<file path="config.mk">
export PLATFORM = ihp-sg13g2
export DESIGN_NAME = load_store_unit
export DESIGN_NICKNAME = d
export VERILOG_FILES = /design/src/rtl/jamia_lsu_pkg.sv /design/src/rtl/lsu_load_formatter.sv /design/src/rtl/load_store_unit.sv
export SDC_FILE = /design/constraint.sdc
export NUM_CORES = 1
export LEC_CHECK = 0
export BUFFER_PORTS_ARGS = -buffer_cell sg13g2_buf_2
export CORE_UTILIZATION = 50
export CTS_BUF_LIST = sg13g2_buf_16
export CTS_CLUSTER_SIZE = 4
export DETAILED_ROUTE_END_ITERATION = 16
export PLACE_DENSITY = 0.91
export SYNTH_ARGS = -nofsm -noshare
export SYNTH_HDL_FRONTEND = slang
export SYNTH_SLANG_ARGS = --single-unit
</file>
<file path="constraint.sdc">
create_clock -name clk_in -period 3.4 [get_ports clk_in]
set_clock_uncertainty 0.05 [all_clocks]
set_input_delay 0.68 -clock clk_in [delete_from_list [all_inputs] [get_ports clk_in]]
set_output_delay 0.68 -clock clk_in [all_outputs]
set_load 0.05 [all_outputs]
</file>
<file path="src/rtl/jamia_lsu_pkg.sv">
// jamia_lsu_pkg
//   Shared constants for the load/store unit:
//   - access-size codes (funct3[1:0])
//   - FSM state encoding
//   - store-lane helpers (byte-lane write mask and lane-replicated write data)
package jamia_lsu_pkg;

   localparam logic [1:0] LS_BYTE = 2'b00;
   localparam logic [1:0] LS_HALF = 2'b01;
   localparam logic [1:0] LS_WORD = 2'b10;

   localparam logic [0:0] ST_IDLE = 1'b0;
   localparam logic [0:0] ST_BUSY = 1'b1;

   // Size code 2'b11 is handled as a full word.
   function automatic logic [3:0] store_mask(input logic [1:0] size, input logic [1:0] offset);
      logic [3:0] mask;
      case (size)
         LS_BYTE: mask = 4'b0001 << offset;
         LS_HALF: mask = offset[1] ? 4'b1100 : 4'b0011;
         default: mask = 4'b1111;
      endcase
      return mask;
   endfunction

   function automatic logic [31:0] store_wdata(input logic [1:0] size, input logic [31:0] data);
      logic [31:0] wdata;
      case (size)
         LS_BYTE: wdata = {4{data[7:0]}};
         LS_HALF: wdata = {2{data[15:0]}};
         default: wdata = data;
      endcase
      return wdata;
   endfunction

endpackage

</file>
<file path="src/rtl/lsu_load_formatter.sv">
// lsu_load_formatter
//   Combinational load-data formatter: extracts the addressed byte or halfword
//   from a bus word and sign- or zero-extends it to 32 bits.
//   rdata        in   32  raw bus read data
//   offset       in   2   address bits [1:0]
//   size         in   2   00 byte, 01 half, 10/11 word
//   is_unsigned  in   1   zero-extend instead of sign-extend
//   data         out  32  formatted result
module lsu_load_formatter
   import jamia_lsu_pkg::*;
(
   input  logic [31:0] rdata,
   input  logic [1:0]  offset,
   input  logic [1:0]  size,
   input  logic        is_unsigned,
   output logic [31:0] data
);

   logic [7:0]  byte_sel;
   logic [15:0] half_sel;

   always_comb begin
      byte_sel = rdata[{offset, 3'b000} +: 8];
      half_sel = rdata[{offset[1], 4'b0000} +: 16];
      case (size)
         LS_BYTE: data = {{24{byte_sel[7] & ~is_unsigned}}, byte_sel};
         LS_HALF: data = {{16{half_sel[15] & ~is_unsigned}}, half_sel};
         default: data = rdata;
      endcase
   end

endmodule

</file>
<file path="src/rtl/load_store_unit.sv">
// load_store_unit
//   Memory half of a decoded load/store. Issues one req/ack bus transaction per
//   aligned access, stalls the core while it is open, and returns formatted load
//   data with a one-cycle done pulse (or a bus_fault pulse on err/timeout).
//   clk_in, rst_in            clock, asynchronous active-high reset
//   lsu_valid_in, load_req_in, mem_wr_req_in, misaligned_in,
//   load_size_in, load_unsigned_in, iadder_in, rs2_in
//                             decoded request from execute
//   dbus_req/we/addr/wdata/wmask_out, dbus_ack_in, dbus_err_in, dbus_rdata_in
//                             data-memory bus
//   lsu_stall_out             hold fetch/decode/execute
//   lsu_done_out, bus_fault_out  one-cycle completion pulses
//   load_data_out             formatted load result, held until next good load
module load_store_unit
   import jamia_lsu_pkg::*;
#(
   parameter int unsigned TIMEOUT_CYCLES = 255
) (
   input  logic        clk_in,
   input  logic        rst_in,
   input  logic        lsu_valid_in,
   input  logic        load_req_in,
   input  logic        mem_wr_req_in,
   input  logic        misaligned_in,
   input  logic [1:0]  load_size_in,
   input  logic        load_unsigned_in,
   input  logic [31:0] iadder_in,
   input  logic [31:0] rs2_in,
   output logic        dbus_req_out,
   output logic        dbus_we_out,
   output logic [31:0] dbus_addr_out,
   output logic [31:0] dbus_wdata_out,
   output logic [3:0]  dbus_wmask_out,
   input  logic        dbus_ack_in,
   input  logic        dbus_err_in,
   input  logic [31:0] dbus_rdata_in,
   output logic        lsu_stall_out,
   output logic        lsu_done_out,
   output logic [31:0] load_data_out,
   output logic        bus_fault_out
);

   logic [0:0]  state;
   logic [1:0]  size_q;
   logic [1:0]  offset_q;
   logic        unsigned_q;
   logic [15:0] busy_cnt;
   logic        issue;
   logic        expired;
   logic [31:0] fmt_data;

   assign issue   = (state == ST_IDLE) & lsu_valid_in & (load_req_in | mem_wr_req_in) & ~misaligned_in;
   // busy_cnt is 0 in the first BUSY cycle, so the last allowed cycle is TIMEOUT-1.
   assign expired = (busy_cnt == 16'(TIMEOUT_CYCLES - 1));
   assign lsu_stall_out = issue | (state == ST_BUSY);

   lsu_load_formatter u_fmt (
      .rdata       (dbus_rdata_in),
      .offset      (offset_q),
      .size        (size_q),
      .is_unsigned (unsigned_q),
      .data        (fmt_data)
   );

   always_ff @(posedge clk_in or posedge rst_in) begin
      if (rst_in) begin
         state          <= ST_IDLE;
         dbus_req_out   <= 1'b0;
         dbus_we_out    <= 1'b0;
         dbus_addr_out  <= '0;
         dbus_wdata_out <= '0;
         dbus_wmask_out <= '0;
         lsu_done_out   <= 1'b0;
         bus_fault_out  <= 1'b0;
         load_data_out  <= '0;
         size_q         <= '0;
         offset_q       <= '0;
         unsigned_q     <= 1'b0;
         busy_cnt       <= '0;
      end else begin
         lsu_done_out  <= 1'b0;
         bus_fault_out <= 1'b0;
         if (state == ST_IDLE) begin
            if (issue) begin
               state          <= ST_BUSY;
               dbus_req_out   <= 1'b1;
               dbus_we_out    <= ~load_req_in;
               dbus_addr_out  <= {iadder_in[31:2], 2'b00};
               dbus_wdata_out <= load_req_in ? '0 : store_wdata(load_size_in, rs2_in);
               dbus_wmask_out <= load_req_in ? '0 : store_mask(load_size_in, iadder_in[1:0]);
               size_q         <= load_size_in;
               offset_q       <= iadder_in[1:0];
               unsigned_q     <= load_unsigned_in;
               busy_cnt       <= '0;
            end
         end else begin
            if (dbus_err_in | dbus_ack_in | expired) begin
               state        <= ST_IDLE;
               dbus_req_out <= 1'b0;
               busy_cnt     <= '0;
               // err beats ack; ack beats a simultaneous timeout.
               if (dbus_err_in) begin
                  bus_fault_out <= 1'b1;
               end else if (dbus_ack_in) begin
                  lsu_done_out <= 1'b1;
                  if (!dbus_we_out) load_data_out <= fmt_data;
               end else begin
                  bus_fault_out <= 1'b1;
               end
            end else begin
               busy_cnt <= busy_cnt + 16'd1;
            end
         end
      end
   end

endmodule

</file>
* After elaboration in Yosys (flattened, before gate mapping)
Index checks and enable logic that the tools add are counted.
Storage, ports and cells: register bits 124, input bits 107, word-level logic and storage cells 65, RAM bits 0, memories kept 0, bits in latches 0, memory bits (read-only) 0
Cells by class: eq/ne operators 4, $mul 0, divide/modulo/power cells 0, order comparisons 0, shift operators 3, reductions and logical operators 6, add/subtract/negate cells 1, bitwise logic cells 15, multiplexer cells 23
Operator list (count):
- 32-bit one-hot mux with 2 select lines | 2
- 16-bit two-way mux | 3
- 32-bit two-way mux | 1
- 32-bit by 6-bit variable part select with 16-bit output | 1
- 32-bit by 6-bit variable part select with 8-bit output | 1
- 16-bit by 1-bit adder with 16-bit output (second input constant) | 1
- 16-bit by 8-bit == test with 1-bit output (second input constant) | 1
- 1-bit two-way mux | 14
- 4-bit two-way mux | 2
- 4-bit one-hot mux with 2 select lines | 1
- 1-bit NOT | 6
- 1-bit bitwise AND | 5
- 5-bit AND reduction | 1
- 2-bit by 1-bit == test with 1-bit output (second input constant) | 2
- 2-bit logical NOT | 2
- 1-bit bitwise OR | 4
- 2-bit AND reduction | 2
- 1-bit by 2-bit << shifter with 4-bit output (first input constant) | 1
- 2-bit by 1-bit inequality test with 1-bit output (second input constant) | 1
- 2-bit nonzero test | 1

* Longest topological paths before layout
Gate-level depths: netlist of run 1.
word-level depth 6, mapped depth 8, mapped depth without buffers 5

* Modules after synthesis
From an unflattened synthesis of run 1, not the netlist that was laid out.
Unflattened totals: cell total of the unflattened synthesis 598, area total of the unflattened synthesis 11107.2 um^2
Modules (own cells, without submodules):
- load_store_unit | area an instance 9872.2 um^2, cells an instance 474, seq. area each 6074.6 um^2, times used 1
- lsu_load_formatter | area an instance 1235.0 um^2, cells an instance 124, seq. area each 0.0 um^2, times used 1

* Least setup slack after synthesis of run 1
No wires, ideal clock.
path type input to output, start point in lsu_valid_in, end point out lsu_stall_out, cell stages on the path 4, path buffers 1, arrival 1146 ps, slack 1524 ps, path through nor2b_1 -> a21oi_2 -> inv_1 -> buf_4
On the way: word-level cells in the longest chain between the ends 4
Ends and longest elaborated chain:
- start, declared | line load_store_unit.sv:21 | input logic lsu_valid_in,
- 1-bit bitwise AND (3 in a row) | line load_store_unit.sv:52 | assign issue = (state == ST_IDLE) & lsu_valid_in & (load_req_in | mem_wr_req_in) & ~misaligned_in;
- 1-bit bitwise OR | line load_store_unit.sv:55 | assign lsu_stall_out = issue | (state == ST_BUSY);
- end, declared | line load_store_unit.sv:37 | output logic lsu_stall_out,
No other way between the ends.

* Worst setup path in the final report of run 1
Ends and elaborated chain as after synthesis.

==> results of run 1 <==
power breakdown:
part	total, mW	internal [mW]	switching (mW)
registers	2.50	2.38	0.117
clock network	2.75	2.09	0.668
logic	1.18	0.360	0.816
per-stage QoR:
stage	cell area (sq um)	power, mW
6_report	15170	6.427
2_1_floorplan	11000	3.281
3_5_place_dp	12930	3.664
4_1_cts	15170	6.443
5_1_grt	15170	6.606
3_3_place_gp	12930	3.636
registers in the layout, summed over array words and instances, names as in the netlist:
register,cells
dbus_wdata_out,32
load_data_out,32
dbus_addr_out,30
busy_cnt,16
dbus_wmask_out,4
offset_q,2
size_q,2
bus_fault_out,1
dbus_req_out,1
dbus_we_out,1
lsu_done_out,1
state,1
unsigned_q,1
worst min-delay path, cell delays in order (launching register included):
cell and delay (ns):
dfrbpq_1 0.17, nand2_1 0.04, o21ai_1 0.04
final cells by class:
| type | instances | area share (%) |
|---|---|---|
| flip-flops and latches | 124 | 40.03 |
| multi-input cells | 412 | 28.20 |
| repair buffers | 282 | 15.99 |
| clock buffers | 49 | 14.65 |
| inverters | 25 | 0.8968 |
| clock inverters | 4 | 0.1435 |
| tie cells | 2 | 0.09566 |
layer usage:
metal   wire length [microns]  part of all wire, %
Metal5                     79                 0.29
Metal4                   1048                  3.9
Metal3                  11770                   44
Metal2                  13920                   52
kinds of logic after synthesis:
kind of cell	count (synthesis)	synth area share, %
xor gates and xnor gates	5	0.6601
other	1	0.06601
muxes	36	6.122
buffers and inverters	74	5.776
and+or+nand+nor	230	18.65
AOI/OAI and AO/OA	141	13.48
DFF	124	55.25
Yosys cell counts, types with 7 or more instances:
master,n
nor2_1,25
a221oi_1,7
nand2b_1,10
a22oi_1,16
nand2_1,70
dfrbpq_1,124
nor4_1,8
a21o_1,36
nor3_1,29
mux2_1,35
nand3_1,19
o21ai_1,37
inv_1,25
nor2b_1,25
a21oi_1,44
and2_1,8
nand3b_1,18
buf_1,34
worst min path at each step:
stage | end | slack (ns) | cells past startpoint
after detailed placement | dbus_wdata_out[3] | 0.23 | 2
after global placement | load_data_out[5] | 0.22 | 2
after floorplan | dbus_req_out | 0.23 | 1
final | dbus_wdata_out[0] | 0.23 | 2
after CTS | dbus_wdata_out[3] | 0.23 | 2
after global routing | load_data_out[3] | 0.25 | 2
==> results.json, run 1 <==
{
  "outcome": "complete, but fails checks",
  "violations": "fanout limit",
  "synth.avg_cell_area_sq_um": 18.00,
  "crit_arrival_ns": 1.29,
  "grt_max_degree": 17,
  "slew_headroom_pct": 87.19,
  "critPathLaunchType": "input port",
  "multiInputGateArea_sq_um": 4278,
  "ys_types": 34,
  "rows": 38,
  "area_growth_pct": 38.00,
  "critical_path_buf_inv_count": 3,
  "reg2reg_from": "busy_cnt[0]",
  "syn_inst": 611,
  "tightest_slew_ns": 0.3213,
  "finalWorstSetupSlack_ns": 1.376,
  "clk_pin_slew_ns": 0.02,
  "drc": 0,
  "cts_tree": "done",
  "synthTopCellsByArea": "dfrbpq_1 55%, mux2_1 5.8%, nand2_1 4.6%",
  "hp-class": "flip-flop to flip-flop",
  "initial_core_util_pct": 51.78,
  "hold_buffers": 0,
  "grt.overflow.total": 0,
  "maxCapViolations": 0,
  "period_share_pct": 59.53,
  "cts_resized": 0,
  "synth_ff_type": "dfrbpq_1",
  "ff2ff_setup_slack_ns": 1.75,
  "required_ns": 2.67,
  "use_metal2_pct": 26.89,
  "startpoint": "lsu_valid_in",
  "drt_iter0_drc": 453,
  "hold_start": "dbus_wdata_out[0]",
  "synth-seq-cells": 124,
  "drive_gt1_share_pct": 29.40,
  "crit_type": "input port to output port",
  "layout_commonest_cell": "buf_2",
  "die_y_microns": 183.3,
  "nWellTaps": 0,
  "endpoint": "lsu_stall_out",
  "dieWidth_microns": 183.3,
  "cts.sinks": 124,
  "synth_top_cell_area_share_pct": 55.25,
  "fin_util_pct": 71.45,
  "hold_viol": 0,
  "coreArea_sq_um": 21240,
  "clk_latency_ns": 0.28,
  "use_metal3_pct": 16.40,
  "grt_usage_pct": 10.61,
  "setup_violations": 0,
  "grt_pass1_vias": 5693,
  "synth_top_area_cell": "dfrbpq_1",
  "layout_common_cells": "209 x buf_2, 124 x dfrbpq_1, 73 x buf_1",
  "wl_per_cell_microns": 29.87,
  "grt_pass1_wl_mm": 40.60,
  "antenna_found_initial": 0,
  "crit_path_end_kind": "output port",
  "cpMostUsedCell": "buf_2",
  "die_area_sq_um": 33600,
  "hold_ws_ns": 0.2305,
  "post-place-cells": 845,
  "use_metal4_pct": 0.3340,
  "wl_mm": 26.82,
  "syn_area_sq_um": 11000,
  "path_depth": 5,
  "ir_worst_vdd_v": 0.005401,
  "cts-htree-levels": 5,
  "routed_via_density": 6.231,
  "drv_slew": 0,
  "slowest_delay_ns": 0.18,
  "worst_path_dominant_cell_family": "buffers and inverters",
  "cts_made_buffers": 49,
  "regArea_sq_um": 6075,
  "vias": 5595,
  "insertedDiodeCount": 0,
  "numPortBuffers": 209,
  "instances_no_fill": 898,
  "dp_slack_ns": 1.190,
  "clockRootBuffer": "buf_16",
  "clock_path_buffers": 3,
  "ant_nets": 0,
  "slowest_stage": "buf_2",
  "p_per_area_nw_per_um2": 423.6,
  "nFillCells": 898,
  "synth.yosys.seq_area_share_pct": 55.25,
  "ys_warn_count": 1,
  "place_congestion": 0.5906,
  "postCtsSetupBuffers": 0,
  "cp_cell_sequence": "buf_2, nor2b_1, a21oi_2, inv_1, buf_2",
  "hpwl_mm": 20.17,
  "leakage_nw": 526.1,
  "r2r_cells": 7,
  "rsz0062_at_grt": "false",
  "fin_tns_setup_ns": 0,
  "fin_crit_ns": 2.024,
  "ios": 212,
  "first_pass_iters": 5,
  "crit_path_max_fanout": 5,
  "r2r_end": "busy_cnt[3]",
  "drv_fanout": 1,
  "final_nets": 1003,
  "busiest_layer": "Metal2",
  "fmax_ghz": 0.4941
}
No activity file was read; power rests on OpenSTA's default activity.
==> run 2: changes to the inputs <==
--- a/config.mk
+++ b/config.mk
@@ -6,11 +6,11 @@
 export NUM_CORES = 1
 export LEC_CHECK = 0
 export BUFFER_PORTS_ARGS = -buffer_cell sg13g2_buf_2
-export CORE_UTILIZATION = 50
+export CORE_UTILIZATION = 47
 export CTS_BUF_LIST = sg13g2_buf_16
 export CTS_CLUSTER_SIZE = 4
 export DETAILED_ROUTE_END_ITERATION = 16
-export PLACE_DENSITY = 0.91
+export PLACE_DENSITY = 0.9
 export SYNTH_ARGS = -nofsm -noshare
 export SYNTH_HDL_FRONTEND = slang
 export SYNTH_SLANG_ARGS = --single-unit
==> constraint.sdc (replaced) <==
create_clock -name clk_in -period 1.86 [get_ports clk_in]
set_clock_uncertainty 0.05 [all_clocks]
set_input_delay 0.372 -clock clk_in [delete_from_list [all_inputs] [get_ports clk_in]]
set_output_delay 0.372 -clock clk_in [all_outputs]
set_load 0.05 [all_outputs]
==> run 2 against run 1 <==
Net effect: the run still ends with fanout limit unresolved; highest routed layer is now Metal4; sequential share of layout area is 0.18 points lower; first-iteration DRC count is 16% lower; combinational power is 81% higher; final cell count is 0.78% higher.
==> results.json, run 2 (synthesis gave the netlist of run 1 again) <==
{
  "setup_violations": 0,
  "cpMostUsedCell": "o21ai_1",
  "layout_common_cells": "214 x buf_2, 124 x dfrbpq_1, 74 x buf_1",
  "grt.overflow.total": 0,
  "ir_worst_vdd_v": 0.01212,
  "coreArea_sq_um": 23080,
  "nWellTaps": 0,
  "dieWidth_microns": 188.0,
  "fin_crit_ns": 1.504,
  "drc": 0,
  "hold_buffers": 0,
  "grt_usage_pct": 9.834,
  "grt_pass1_wl_mm": 39.92,
  "slowest_delay_ns": 0.32,
  "cp_cell_sequence": "nor4_1, nand4_1, o21ai_1, buf_1, o21ai_1, a21o_1",
  "required_ns": 1.98,
  "ios": 212,
  "slowest_stage": "o21ai_1",
  "hold_depth": 2,
  "hold_viol": 0,
  "drv_fanout": 1,
  "power_mw": 11.72,
  "fmax_ghz": 0.6650,
  "crit_path_end_kind": "flip-flop",
  "crit_arrival_ns": 1.62,
  "antenna_found_initial": 0,
  "first_pass_iters": 4,
  "place_congestion": 0.6061,
  "numPortBuffers": 209,
  "reg2reg_from": "busy_cnt[0]",
  "crit_path_max_fanout": 8,
  "drive_gt1_share_pct": 29.94,
  "clk_pin_slew_ns": 0.02,
  "cts_tree": "done",
  "area_growth_pct": 38.63,
  "grt_max_degree": 17,
  "clk_latency_ns": 0.28,
  "drt_iter0_drc": 381,
  "period_share_pct": 80.84,
  "tightest_slew_ns": 0.3295,
  "outcome": "complete, but fails checks",
  "cts_made_buffers": 49,
  "postCtsSetupBuffers": 0,
  "maxCapViolations": 0,
  "final_nets": 1010,
  "clockRootBuffer": "buf_16",
  "p_per_area_nw_per_um2": 768.8,
  "crit_type": "flip-flop to flip-flop",
  "violations": "fanout limit",
  "layout_commonest_cell": "buf_2",
  "initial_core_util_pct": 47.64,
  "rows": 40,
  "fin_tns_setup_ns": 0,
  "routed_via_density": 5.926,
  "critPathLaunchType": "flip-flop",
  "hold_start": "dbus_wdata_out[27]",
  "insertedDiodeCount": 0,
  "slew_headroom_pct": 86.86,
  "min_to": "dbus_wdata_out[27]",
  "clock_path_buffers": 3,
  "die_y_microns": 188.0,
  "rsz0062_at_grt": "false",
  "leakage_nw": 635.5,
  "reg.largest.list": "dbus_wdata_out (32), load_data_out (32), dbus_addr_out (30)",
  "wl_per_cell_microns": 28.92,
  "cts_resized": 0,
  "nFillCells": 1051,
  "drv_slew": 0,
  "hp-class": "flip-flop to flip-flop",
  "cts-htree-levels": 5,
  "vias": 5363,
  "hpwl_mm": 20.77,
  "die_area_sq_um": 35330,
  "grt_pass1_vias": 5608,
  "r2r_end": "busy_cnt[3]",
  "r2r_cells": 6,
  "ant_nets": 0,
  "wl_mm": 26.17,
  "ff2ff_setup_slack_ns": 0.36,
  "cts.sinks": 124
}
-- run 2: changes by cell type in the layout (fill, tap and decap cells not counted), sizes merged --
cell | previous run | this run
buf | 331 | 338
-- run 2: critical path: cells and delay by family, from the launching register on --
family / cells / cell delay (ns)
AOI/OAI and AO/OA: 3 / 0.54
buffers and inverters: 1 / 0.22
DFF: 1 / 0.24
and+or+nand+nor: 2 / 0.35
-- run 2: worst max path at each step --
stage,from,end,cells past startpoint
floorplan,rst_in,bus_fault_out,1
global placement,dbus_err_in,load_data_out[10],6
detailed placement,dbus_err_in,load_data_out[8],6
CTS,busy_cnt[0],busy_cnt[4],6
global route,busy_cnt[0],busy_cnt[4],6
finish,busy_cnt[0],busy_cnt[3],6
-- run 2: power by group --
| group | switching, mW | total [mW] | internal [mW] |
|---|---|---|---|
| sequential | 0.222 | 4.57 | 4.35 |
| clock | 1.20 | 5.02 | 3.81 |
| combinational | 1.47 | 2.13 | 0.661 |
-- run 2: final cells by class --
type	count	area, sq um	share of cell area (%)
sequential	124	6075	39.85
multi-input combinational	412	4278	28.07
timing repair buffer	289	2493	16.36
clock buffer	49	2223	14.58
inverter	25	137.9	0.9047
clock inverter	4	21.77	0.1428
tie	2	14.52	0.09523
-- run 2: metrics by stage --
stage	area [sq um]	setup WS, ns	hold slack (ns)	utilization [%]	instances
after floorplan	11000	0.1428	0.2304	-	612
after global placement	12990	0.3350	0.2200	56.29	851
after detailed placement	13000	0.2894	0.2262	56.32	852
after CTS	15240	0.3856	0.2081	66.05	905
after global routing	15240	0.2585	0.2049	66.05	905
final	15240	0.3563	0.2307	66.05	905
-- run 2: routing by layer --
metal	vias to the layer above	routed length, microns	GRT usage, %
Metal3	103	11920	15.82
Metal5	-	0	0
Metal1	2813	-	-
Metal4	0	573	0
Metal2	2447	13670	24.46
==> run 3: changes to the inputs <==
==> constraint.sdc (replaced) <==
create_clock -name clk_in -period 1.22 [get_ports clk_in]
set_clock_uncertainty 0.05 [all_clocks]
set_input_delay 0.244 -clock clk_in [delete_from_list [all_inputs] [get_ports clk_in]]
set_output_delay 0.244 -clock clk_in [all_outputs]
set_load 0.05 [all_outputs]
==> run 3 against run 2 <==
Net effect: critical endpoint is now busy_cnt[13]; cell area up 3.3%; final cell count up 4.3%; largest cell class unchanged; via count up 4.7%; setup slack got worse by 0.38 ns; combinational power grew 55%; worst hold slack lost 0.13 ns; highest routed layer unchanged; the flow finishes with violations (fanout limit, setup timing).
==> results.json, run 3 (synthesis gave the netlist of run 1 again) <==
{
  "outcome": "complete, but fails checks",
  "violations": "fanout limit, setup timing",
  "cts.sinks": 124,
  "hpwl_mm": 20.91,
  "clock_path_buffers": 3,
  "r2r_cells": 7,
  "leakage_nw": 609.4,
  "layout_commonest_cell": "buf_2",
  "grt.overflow.total": 0,
  "stdcell_area_sq_um": 15750,
  "ant_nets": 0,
  "fmax_ghz": 0.8069,
  "cts-htree-levels": 5,
  "drv_fanout": 1,
  "rows": 40,
  "crit_arrival_ns": 1.35,
  "wl_mm": 27.37,
  "coreArea_sq_um": 23080,
  "required_ns": 1.33,
  "dpl_cell_area_sq_um": 13360,
  "intPower_mw": 13.51,
  "die_area_sq_um": 35330,
  "maxCapViolations": 0,
  "switching_power_mw": 4.489,
  "instances_no_fill": 944,
  "wl_per_cell_microns": 28.99,
  "vias": 5613,
  "drv_slew": 0,
  "seqPwrFrac_pct": 38.7,
  "dieWidth_microns": 188.0,
  "insertedDiodeCount": 0,
  "p_per_area_nw_per_um2": 1143,
  "hold_depth": 2,
  "final_nets": 1049,
  "drt_iter0_drc": 338,
  "drc": 0,
  "ir_worst_vdd_v": 0.02023,
  "critPathLaunchType": "flip-flop",
  "dp_slack_ns": -0.08147,
  "numPortBuffers": 209,
  "cts_tree": "done",
  "period_share_pct": 101.6,
  "die_y_microns": 188.0,
  "fin_util_pct": 68.24,
  "setup_violations": 11,
  "clk_latency_ns": 0.28,
  "crit_path_end_kind": "flip-flop",
  "tightest_slew_ns": 0.2383,
  "layout_common_cells": "237 x buf_2, 124 x dfrbpq_1, 77 x buf_1",
  "hp-class": "input port to flip-flop",
  "p_comb_share_pct": 18.4,
  "fin_crit_ns": 1.239,
  "grt_max_degree": 17,
  "ios": 212,
  "reg.largest.list": "dbus_wdata_out (32), load_data_out (32), dbus_addr_out (30)",
  "clockRootBuffer": "buf_16",
  "crit_path_max_fanout": 7,
  "place_congestion": 0.6027,
  "grt_pass1_vias": 5786,
  "drive_gt1_share_pct": 33.16,
  "antenna_found_initial": 0,
  "crit_type": "flip-flop to flip-flop",
  "switching_share_pct": 24.94,
  "slew_headroom_pct": 90.49,
  "initial_core_util_pct": 47.64,
  "cts_made_buffers": 49,
  "first_pass_iters": 5,
  "routed_via_density": 5.946,
  "grt_usage_pct": 10.14,
  "grt_pass1_wl_mm": 41.39,
  "post-place-cells": 886,
  "finalWorstSetupSlack_ns": -0.01932,
  "hold_viol": 0,
  "nWellTaps": 0,
  "clk_pin_slew_ns": 0.02,
  "area_growth_pct": 43.23,
  "clkPwrFrac_pct": 42.9,
  "rsz0062_at_grt": "true",
  "nFillCells": 1032,
  "hold_ws_ns": 0.1039
}
-- run 3: cell types whose count changed in the layout (fill, tap and decap cells not counted), moves of 3 or more --
cell and delta:
buf_4 +8, buf_2 +23, buf_8 +5, nor4_2 +3, nor4_1 -3, buf_1 +3
-- run 3: final cells by class --
cell class	count	area [sq um]	share of cell area (%)
Inverter	25	143.3	0.9101
Multi-Input combinational cell	412	4315	27.40
Timing Repair Buffer	328	2957	18.78
Clock buffer	49	2223	14.11
Clock inverter	4	21.77	0.1382
Sequential cell	124	6075	38.57
Tie cell	2	14.52	0.09217
-- run 3: power groups by stage --
stage               Clock, mW  Sequential [mW]  Combinational [mW]
floorplan                   0             8.24               0.869
global placement            0             6.96                3.22
detailed placement          0             6.98                3.28
CTS                      7.75             6.97                3.31
global route             7.96             7.03                3.50
finish                   7.72             6.96                3.31
-- run 3: path summary, 6_finish.rpt --
path / slack, ns / start / end
worst max-delay path: -0.02 / busy_cnt[0] / busy_cnt[13]
worst min-delay path: 0.10 / iadder_in[24] / dbus_addr_out[24]
worst max register to register: -0.02 / busy_cnt[0] / busy_cnt[13]
worst min register to register: 0.23 / dbus_wdata_out[28] / dbus_wdata_out[28]
max in group asynchronous: 0.49 / rst_in / busy_cnt[2]
min in group asynchronous: 0.30 / rst_in / dbus_wdata_out[29]
-- run 3: repair_timing --
item / in CTS / in global routing
resized for setup: 4 / 16
setup endpoints to repair: 14 / 57
pin swaps: 3 / 14
setup buffers: 4 / 1
gates cloned: 0 / 0
hold buffers: 0 / 0
-- run 3: layer usage --
layer   global-route usage [%]  routed length (microns)
Metal4                       0                      599
Metal5                       0                        0
Metal3                   15.78                    12040
Metal2                   25.90                    14730
-- run 3: critical path, cell delays in order, from the launching register on --
cell and delay (ns):
dfrbpq_1 0.19, buf_2 0.12, nand4_1 0.13, or4_1 0.24
buf_4 0.10, nor4_2 0.13, xnor2_1 0.12, nor2_1 0.04
-- run 3: per-stage QoR --
stage                     setup TNS (ns)  total power, mW
final                            -0.1186            18.00
after global routing              -1.169            18.49
after CTS                      -0.007252            18.03
after detailed placement          -1.520            10.26
after global placement           -0.3825            10.18
after floorplan                        0            9.112
